--- src/rtl/ram_arbiter_pkg.sv ---
//------------------------------------------------------------------------------
// ram_arbiter_pkg : shared types for the RAM arbiter (FSM states, owner codes).
// Revision: 1.0 - initial release
//------------------------------------------------------------------------------
`default_nettype none

package ram_arbiter_pkg;

    typedef enum logic [1:0] {
        S_IDLE = 2'd0,
        S_CPU  = 2'd1,
        S_LDR  = 2'd2
    } arb_state_t;

    // Owner codes double as the external grant encoding.
    typedef enum logic [1:0] {
        OWNER_NONE = 2'b00,
        OWNER_CPU  = 2'b01,
        OWNER_LDR  = 2'b10
    } arb_owner_t;

    localparam int CNT_WIDTH = 16;

endpackage

`default_nettype wire

--- src/rtl/ram_arbiter_picker.sv ---
//------------------------------------------------------------------------------
// arb_rr_picker : two-way round-robin winner selection, purely combinational.
// Revision: 1.0 - initial release
//------------------------------------------------------------------------------
`default_nettype none

module arb_rr_picker
    import ram_arbiter_pkg::*;
(
    input  logic       cpu_eligible,
    input  logic       ldr_eligible,
    input  logic [1:0] last_grant,
    output logic [1:0] winner
);

    always_comb begin
        winner = OWNER_NONE;
        if (cpu_eligible && ldr_eligible) begin
            // On a tie the side that did not win last time goes first.
            winner = (last_grant == OWNER_CPU) ? OWNER_LDR : OWNER_CPU;
        end else if (cpu_eligible) begin
            winner = OWNER_CPU;
        end else if (ldr_eligible) begin
            winner = OWNER_LDR;
        end
    end

endmodule

`default_nettype wire

--- src/rtl/ram_arbiter.sv ---
//------------------------------------------------------------------------------
// ram_arbiter : shares a single-port sync RAM between CPU and loader ports
//               using two-cycle transactions. Optional RAM_ARBITER_PERF_COUNT_EN
//               adds saturating per-requester grant counters.
// Revision: 1.0 - initial release
//------------------------------------------------------------------------------
`default_nettype none

module ram_arbiter
    import ram_arbiter_pkg::*;
#(
    parameter int DATA_WIDTH = 8,
    parameter int ADDR_WIDTH = 4
) (
    input  logic                  clk,
    input  logic                  reset,
    input  logic                  cpu_req,
    input  logic                  cpu_we,
    input  logic [ADDR_WIDTH-1:0] cpu_addr,
    input  logic [DATA_WIDTH-1:0] cpu_wdata,
    output logic [DATA_WIDTH-1:0] cpu_rdata,
    output logic                  cpu_ack,
    output logic                  cpu_stall,
    input  logic                  ldr_req,
    input  logic                  ldr_we,
    input  logic [ADDR_WIDTH-1:0] ldr_addr,
    input  logic [DATA_WIDTH-1:0] ldr_wdata,
    output logic [DATA_WIDTH-1:0] ldr_rdata,
    output logic                  ldr_ack,
    input  logic                  loader_mode,
    output logic                  ram_we,
    output logic [ADDR_WIDTH-1:0] ram_addr,
    output logic [DATA_WIDTH-1:0] ram_wdata,
    input  logic [DATA_WIDTH-1:0] ram_rdata,
`ifdef RAM_ARBITER_PERF_COUNT_EN
    input  logic                  count_clear,
    output logic [CNT_WIDTH-1:0]  cpu_grant_count,
    output logic [CNT_WIDTH-1:0]  ldr_grant_count,
`endif
    output logic [1:0]            grant
);

    arb_state_t state;
    logic [1:0] last_grant;
    logic [1:0] winner;
    logic       txn_we;

    arb_rr_picker u_picker (
        .cpu_eligible (cpu_req & ~loader_mode),
        .ldr_eligible (ldr_req),
        .last_grant   (last_grant),
        .winner       (winner)
    );

    always_ff @(posedge clk or negedge reset) begin
        if (!reset) begin
            state      <= S_IDLE;
            last_grant <= OWNER_LDR;
            txn_we     <= 1'b0;
            grant      <= OWNER_NONE;
            cpu_ack    <= 1'b0;
            ldr_ack    <= 1'b0;
        end else begin
            case (state)
                S_IDLE: begin
                    if (winner == OWNER_CPU) begin
                        state      <= S_CPU;
                        last_grant <= OWNER_CPU;
                        txn_we     <= cpu_we;
                        grant      <= OWNER_CPU;
                        cpu_ack    <= 1'b1;
                    end else if (winner == OWNER_LDR) begin
                        state      <= S_LDR;
                        last_grant <= OWNER_LDR;
                        txn_we     <= ldr_we;
                        grant      <= OWNER_LDR;
                        ldr_ack    <= 1'b1;
                    end
                end
                default: begin
                    state   <= S_IDLE;
                    grant   <= OWNER_NONE;
                    cpu_ack <= 1'b0;
                    ldr_ack <= 1'b0;
                end
            endcase
        end
    end

    // The RAM is only driven in S_IDLE; the write lands on the arbitration edge.
    always_comb begin
        ram_we    = 1'b0;
        ram_addr  = '0;
        ram_wdata = '0;
        if (state == S_IDLE) begin
            if (winner == OWNER_CPU) begin
                ram_we    = cpu_we;
                ram_addr  = cpu_addr;
                ram_wdata = cpu_wdata;
            end else if (winner == OWNER_LDR) begin
                ram_we    = ldr_we;
                ram_addr  = ldr_addr;
                ram_wdata = ldr_wdata;
            end
        end
        ram_we = ram_we & reset;
    end

    assign cpu_rdata = (cpu_ack && !txn_we) ? ram_rdata : '0;
    assign ldr_rdata = (ldr_ack && !txn_we) ? ram_rdata : '0;
    assign cpu_stall = cpu_req & ~cpu_ack;

`ifdef RAM_ARBITER_PERF_COUNT_EN
    localparam logic [CNT_WIDTH-1:0] CNT_MAX = '1;

    always_ff @(posedge clk or negedge reset) begin
        if (!reset) begin
            cpu_grant_count <= '0;
            ldr_grant_count <= '0;
        end else if (count_clear) begin
            cpu_grant_count <= '0;
            ldr_grant_count <= '0;
        end else if (state == S_IDLE) begin
            if (winner == OWNER_CPU && cpu_grant_count != CNT_MAX)
                cpu_grant_count <= cpu_grant_count + 1'b1;
            if (winner == OWNER_LDR && ldr_grant_count != CNT_MAX)
                ldr_grant_count <= ldr_grant_count + 1'b1;
        end
    end
`endif

endmodule

`default_nettype wire

--- config.mk ---
export PLATFORM = asap7
export DESIGN_NAME = ram_arbiter
export DESIGN_NICKNAME = d
export VERILOG_FILES = /design/src/rtl/ram_arbiter_pkg.sv /design/src/rtl/ram_arbiter_picker.sv /design/src/rtl/ram_arbiter.sv
export SDC_FILE = /design/constraint.sdc
export NUM_CORES = 1
export LEC_CHECK = 0
export ABC_AREA = 1
export BUFFER_PORTS_ARGS = -buffer_cell BUFx4_ASAP7_75t_R
export CAP_MARGIN = 20
export CORE_MARGIN = 1.5
export CORE_UTILIZATION = 40
export CORNER = BC
export CTS_CLUSTER_DIAMETER = 15
export DETAILED_ROUTE_END_ITERATION = 8
export GPL_ROUTABILITY_DRIVEN = 0
export PLACE_DENSITY = 0.91
export SYNTH_ARGS = -nofsm -noshare
export SYNTH_HDL_FRONTEND = slang
export SYNTH_SLANG_ARGS = --single-unit
--- constraint.sdc ---
# times in ps, capacitances in fF
create_clock -name clk -period 185 [get_ports clk]
set_clock_uncertainty 10 [all_clocks]
set_input_delay 18.5 -clock clk [delete_from_list [all_inputs] [get_ports clk]]
set_output_delay 18.5 -clock clk [all_outputs]
set_load 2 [all_outputs]
# After elaboration in Yosys (flattened, before gate mapping)

Index checks and enable logic that the tools add are counted.

Flip-flop bits (word level): 7
Latch bits: 0
Memory bits (writable): 0
Bits in read-only memories: 0
Input port bits: 39
Output and inout port bits: 34
Logic and storage cells: 50
Memories kept: 0

Add/subtract/negate cells: 0
Multiply operators: 0
Divide/modulo/power cells: 0
Order comparisons: 0
Equal/unequal tests: 7
Shift operators: 0
Muxes and demuxes: 25
Bitwise operators: 5
Reduce and logical (&&, ||, !) cells: 8

Operators by type and width:

| kind                                                                     | number |
|---|---|
| 8-bit 2-to-1 mux                                                         | 5 |
| 2-bit 2-to-1 mux                                                         | 7 |
| 4-bit 2-to-1 mux                                                         | 3 |
| 1-bit 2-to-1 mux                                                         | 10 |
| 2-bit by 1-bit == test with 1-bit output (second input constant)         | 2 |
| 2-bit by 1-bit inequality test with 1-bit output (second input constant) | 2 |
| 2-bit AND reduction                                                      | 2 |
| 1-bit AND                                                                | 3 |
| 1-bit logical AND                                                        | 3 |
| 3-bit by 1-bit inequality test with 1-bit output (second input constant) | 1 |
| 2-bit == test (second input constant)                                    | 1 |
| 2-bit logical NOT                                                        | 1 |
| 2-bit inequality test (second input constant)                            | 1 |
| 1-bit inverter                                                           | 2 |
| 2-bit nonzero test                                                       | 1 |
| 1-bit logical NOT                                                        | 1 |

# Longest topological paths before layout

Depth in word-level cells: 9
Gate-level depth with buffers: 6
Gate-level depth less buffers: 5

# Hierarchy

A second synthesis with hierarchy kept.

Cells, all modules: 109
Area, all modules: 11.504 µm²

By module, submodules not included:

| module        | times used | cells an instance | area each (µm²) | seq. area each (µm²) |
|---|---|---|---|---|
| ram_arbiter   | 1          | 101               | 10.775          | 2.654 |
| arb_rr_picker | 1          | 8                 | 0.729           | 0.000 |

# Worst setup path after synthesis

OpenSTA, ideal clock, no wires.

Kind: flip-flop to output port
From: reg last_grant[0]
To: out ram_addr[0]
Arrival time: 136.3 ps
Required time: 156.5 ps
Setup slack: 20.2 ps
Cell stages (with the launch flop): 6
Buffers on the path: 1
Cells stage by stage: DFFASRHQNx1 NOR2x1 AOI21x1 BUFx6f NAND2x1 AOI21x1

Longest elaborated chain between the ends: 7
Elaborated cells on any way between the ends: 8
Those cells by class: eq/ne (3); mux (5)

Ends and longest elaborated chain:

| element                                    | RTL line                 | text |
|---|---|---|
| from (decl)                                | ram_arbiter.sv:44        | `logic [1:0] last_grant;` |
| from (signal assigned)                     | ram_arbiter.sv:58        | `last_grant <= OWNER_LDR;` |
| from (signal assigned)                     | ram_arbiter.sv:68        | `last_grant <= OWNER_CPU;` |
| from (signal assigned)                     | ram_arbiter.sv:74        | `last_grant <= OWNER_LDR;` |
| 2-bit by 1-bit == test with 1-bit output * | ram_arbiter_picker.sv:20 | `winner = (last_grant == OWNER_CPU) ? OWNER_LDR : OWNER_CPU;` |
| 2-bit 2-to-1 mux *                         | ram_arbiter_picker.sv:20 |  |
| 2-bit 2-to-1 mux *                         | ram_arbiter_picker.sv:18 | `if (cpu_eligible && ldr_eligible) begin` |
| 2-bit == test                              | ram_arbiter.sv:100       | `end else if (winner == OWNER_LDR) begin` |
| 4-bit 2-to-1 mux                           | ram_arbiter.sv:100       |  |
| 4-bit 2-to-1 mux *                         | ram_arbiter.sv:96        | `if (winner == OWNER_CPU) begin` |
| 4-bit 2-to-1 mux *                         | ram_arbiter.sv:95        | `if (state == S_IDLE) begin` |
| to (decl)                                  | ram_arbiter.sv:32        | `output logic [ADDR_WIDTH-1:0] ram_addr,` |

Every way passes the cells marked *; elsewhere a longest branch is shown, timed or not.

# Worst setup path in the final report

From: reg last_grant[1]
To: out ram_wdata[2]

Longest elaborated chain between the ends: 7
Elaborated cells on any way between the ends: 8
Those cells by class: eq/ne (3); mux (5)

Ends and longest elaborated chain:

| element                                    | RTL line                 | text |
|---|---|---|
| 2-bit by 1-bit == test with 1-bit output * | ram_arbiter_picker.sv:20 |  |
| 2-bit 2-to-1 mux *                         | ram_arbiter_picker.sv:20 |  |
| 2-bit 2-to-1 mux *                         | ram_arbiter_picker.sv:18 |  |
| 2-bit == test                              | ram_arbiter.sv:100       |  |
| 8-bit 2-to-1 mux                           | ram_arbiter.sv:100       |  |
| 8-bit 2-to-1 mux *                         | ram_arbiter.sv:96        |  |
| 8-bit 2-to-1 mux *                         | ram_arbiter.sv:95        |  |
| to (decl)                                  | ram_arbiter.sv:33        | `output logic [DATA_WIDTH-1:0] ram_wdata,` |

Marks and branches as above.

==> impl_metrics.tcl <==
set metrics [dict create \
    status "finished with violations" \
    violations "setup timing" \
    yosysSeqAreaShare_pct 23.5 \
    synth_seq_cells 7 \
    vias 1266 \
    min_period_over_period_pct 106 \
    rsz0062_at_grt "true" \
    final_cells 223 \
    dieArea_um2 69.1 \
    post_dp_cell_area_um2 19.9 \
    synth_xor_area_share_pct 0 \
    cp.required_ps 157 \
    grt_max_degree 18 \
    rows 19 \
    fp.dieW_um 8.31 \
    crit_family "buffers and inverters" \
    avgSynthCellArea_um2 0.114 \
    dp_cells 213 \
    slew_viol_final 0 \
    htree_levels 1 \
    track_usage_pct 7.56 \
    ioPinCount 73 \
    synth-simple-area-share_pct 31.5 \
    startpoint "last_grant[1]" \
    worstSkewPairLatency_ps 28 \
    fmax_mhz 5110 \
    setup_viol 13 \
    grt_pass1_wl_um 649 \
    ir_drop_uv 8180 \
    ant_nets 0 \
    synth_compound_area_share_pct 36.2 \
    p_per_area_mw_per_mm2 16800 \
    start_util_pct 41.6 \
    firstDrtPassIters 2 \
    tightest_slew_ps 80.4 \
    finalHoldViolations 0 \
    min_from "cpu_we" \
    synth_comb_area_leader "compound AO/OA/AOI/OAI gates" \
    fill_cells 123 \
    clockRootBuffer "BUFx2" \
    crit_path_end_kind "output port" \
    clkTransAtPathRegs_ps 11 \
    wire_per_inst_um 1.86 \
    synthTopCellsByArea "DFFASRHQNx1 (24%), AOI21x1 (17%), OAI21x1 (17%)" \
    critPathArrivalTime_ps 167 \
    routed_wl_um 414 \
    layout_min_cycle_time_ps 196 \
    crit_chain "INVx1, NOR2x1, AOI21x1, BUFx6f, NAND2x2, AOI21x1, BUFx4f" \
    hold_path_class "in2reg" \
    max-cap-violations 0 \
    synth_area_leader_cell "DFFASRHQNx1" \
    layout.nets 225 \
    rr_startpoint "last_grant[1]" \
    area_growth_pct 92.4 \
    yosys_warnings 1 \
    synth_cells 99 \
    via_per_inst 5.68 \
    core_um2 27.1 \
    final_area_um2 21.7 \
    synthAdderAreaFrac_pct 0 \
    clock-sinks 7 \
    synth_top_area_share_pct 23.5 \
    first_iter_violations 12 \
    cts_tree "built" \
    worstPathMaxFanout 6 \
    seqCellArea_um2 2.65 \
    drive_gt1_share_pct 57.8 \
    cts_buffer_depth 2 \
    synth.distinct_cells 16 \
    leakage_uw 0.0138 \
    grt-ovfl-total 0 \
    fp.dieH_um 8.31 \
    cp_slowest_cell "DFFASRHQNx1" \
    critPathKind "reg2out" \
    crit_top_cell "AOI21x1" \
    path_buf_inv 3 \
    max_stage_delay_ps 38 \
    post-route-drc-count 0 \
    n_antenna_cell 0 \
    numCtsBuffers 3 \
    numPortBuffers 72 \
    multi_input_area_um2 8.46 \
    max_slew_margin_pct 74.9 \
    worst_slack_ps -10.6 \
    hpwl_um 338 \
    synth_area_um2 11.3 \
    grt_pass1_vias 1271 \
    cp-start-kind "register" \
]
tightest hold or removal path, delay by kind of cell:
family / cells / cell delay, ps
AO/OA/AOI/OAI: 2 / 16
buffers and inverters: 1 / 17
cell usage after synthesis (all sizes together):
library cell  instances
OAI22                 1
NAND2                17
TIEHI                 1
INV                  11
AOI21                16
OAI21                16
NOR2                  2
AND3                 16
OA21                  2
DFFASRHQN             7
BUF                   5
AND2                  5
flip-flops by register name, indices dropped and copies added, names as in the netlist:
signal and cells:
last_grant 2, state 2, cpu_ack 1, ldr_ack 1, txn_we 1
stage by stage:
stage | power [uW] | hold slack (ps) | setup WS [ps] | utilization (%) | TNS, ps
after global placement | 294 | 13.0 | 15.3 | 73.2 | 0
after CTS | 365 | 1.94 | -10.5 | 80.0 | -118
after floorplan | 194 | -17.3 | 20.2 | - | 0
after detailed placement | 298 | 13.1 | 12.4 | 73.2 | 0
final | 364 | 2.28 | -10.6 | 80.0 | -119
after global routing | 377 | 1.83 | -15.1 | 80.0 | -178
report_power, final:
group | total [uW] | internal [uW] | switching (uW) | leakage, uW
clock network | 50.3 | 28.5 | 21.8 | 0.000174
registers | 78.3 | 63.3 | 14.9 | 0.000807
logic | 235 | 121 | 114 | 0.0128
per-layer routing:
layer  routed length, um  global-route usage, %  vias to the layer above
M5                    18                   3.30                        0
M7                     0                      0                        -
M4                    93                   7.15                       17
M1                     -                      -                      496
M3                   170                   13.7                      117
M2                   132                   13.4                      636
M6                     0                      0                        0
cells in the final DEF (no fill, tap or decap):
cell and instances:
BUFx3 4, BUFx4f 13, NAND2x1 3, DFFASRHQNx1 7, OA21x2 2, AND2x4 1, AOI21x1 16, BUFx4 59
INVx1 10, NOR2x1 2, NAND2x2 14, BUFx6f 2, TIEHIx1 7, AND2x2 4, AND3x1 16, OAI22x1 1
OAI21x1 16, INVx2 1, BUFx2 7
kinds of logic after synthesis:
| kind of cell | count (synthesis) |
|---|---|
| AOI/OAI and AO/OA | 35 |
| DFF | 7 |
| and+or+nand+nor | 40 |
| buffers and inverters | 16 |
| other | 1 |
area by class of cell:
class,count,share of cell area (%)
Sequential cell,7,12.2
Tap cell,38,5.10
Inverter,11,2.28
Timing Repair Buffer,81,38.7
Multi-Input combinational cell,75,39.0
Clock buffer,4,1.34
Tie cell,7,1.41
final timing paths:
| check | cells past startpoint | slack (ps) | endpoint |
|---|---|---|---|
| max in group asynchronous | 3 | 138 | last_grant[1] |
| worst min register to register | 1 | 30 | ldr_ack |
| worst max register to register | 7 | 14 | last_grant[1] |
| worst max-delay path | 7 | -11 | ram_wdata[2] |
| worst min-delay path | 3 | 2 | txn_we |
| min in group asynchronous | 3 | 5 | state[0] |
timing repair:
action	4_1_cts	5_1_grt
hold buffers	3	0
pin swaps	2	14
setup buffers	2	0
endpoints found under the setup margin	13	13
gates cloned	1	0
endpoints found under the hold margin	8	0
gates resized for setup	29	0
(Power assumes the default switching activity.)
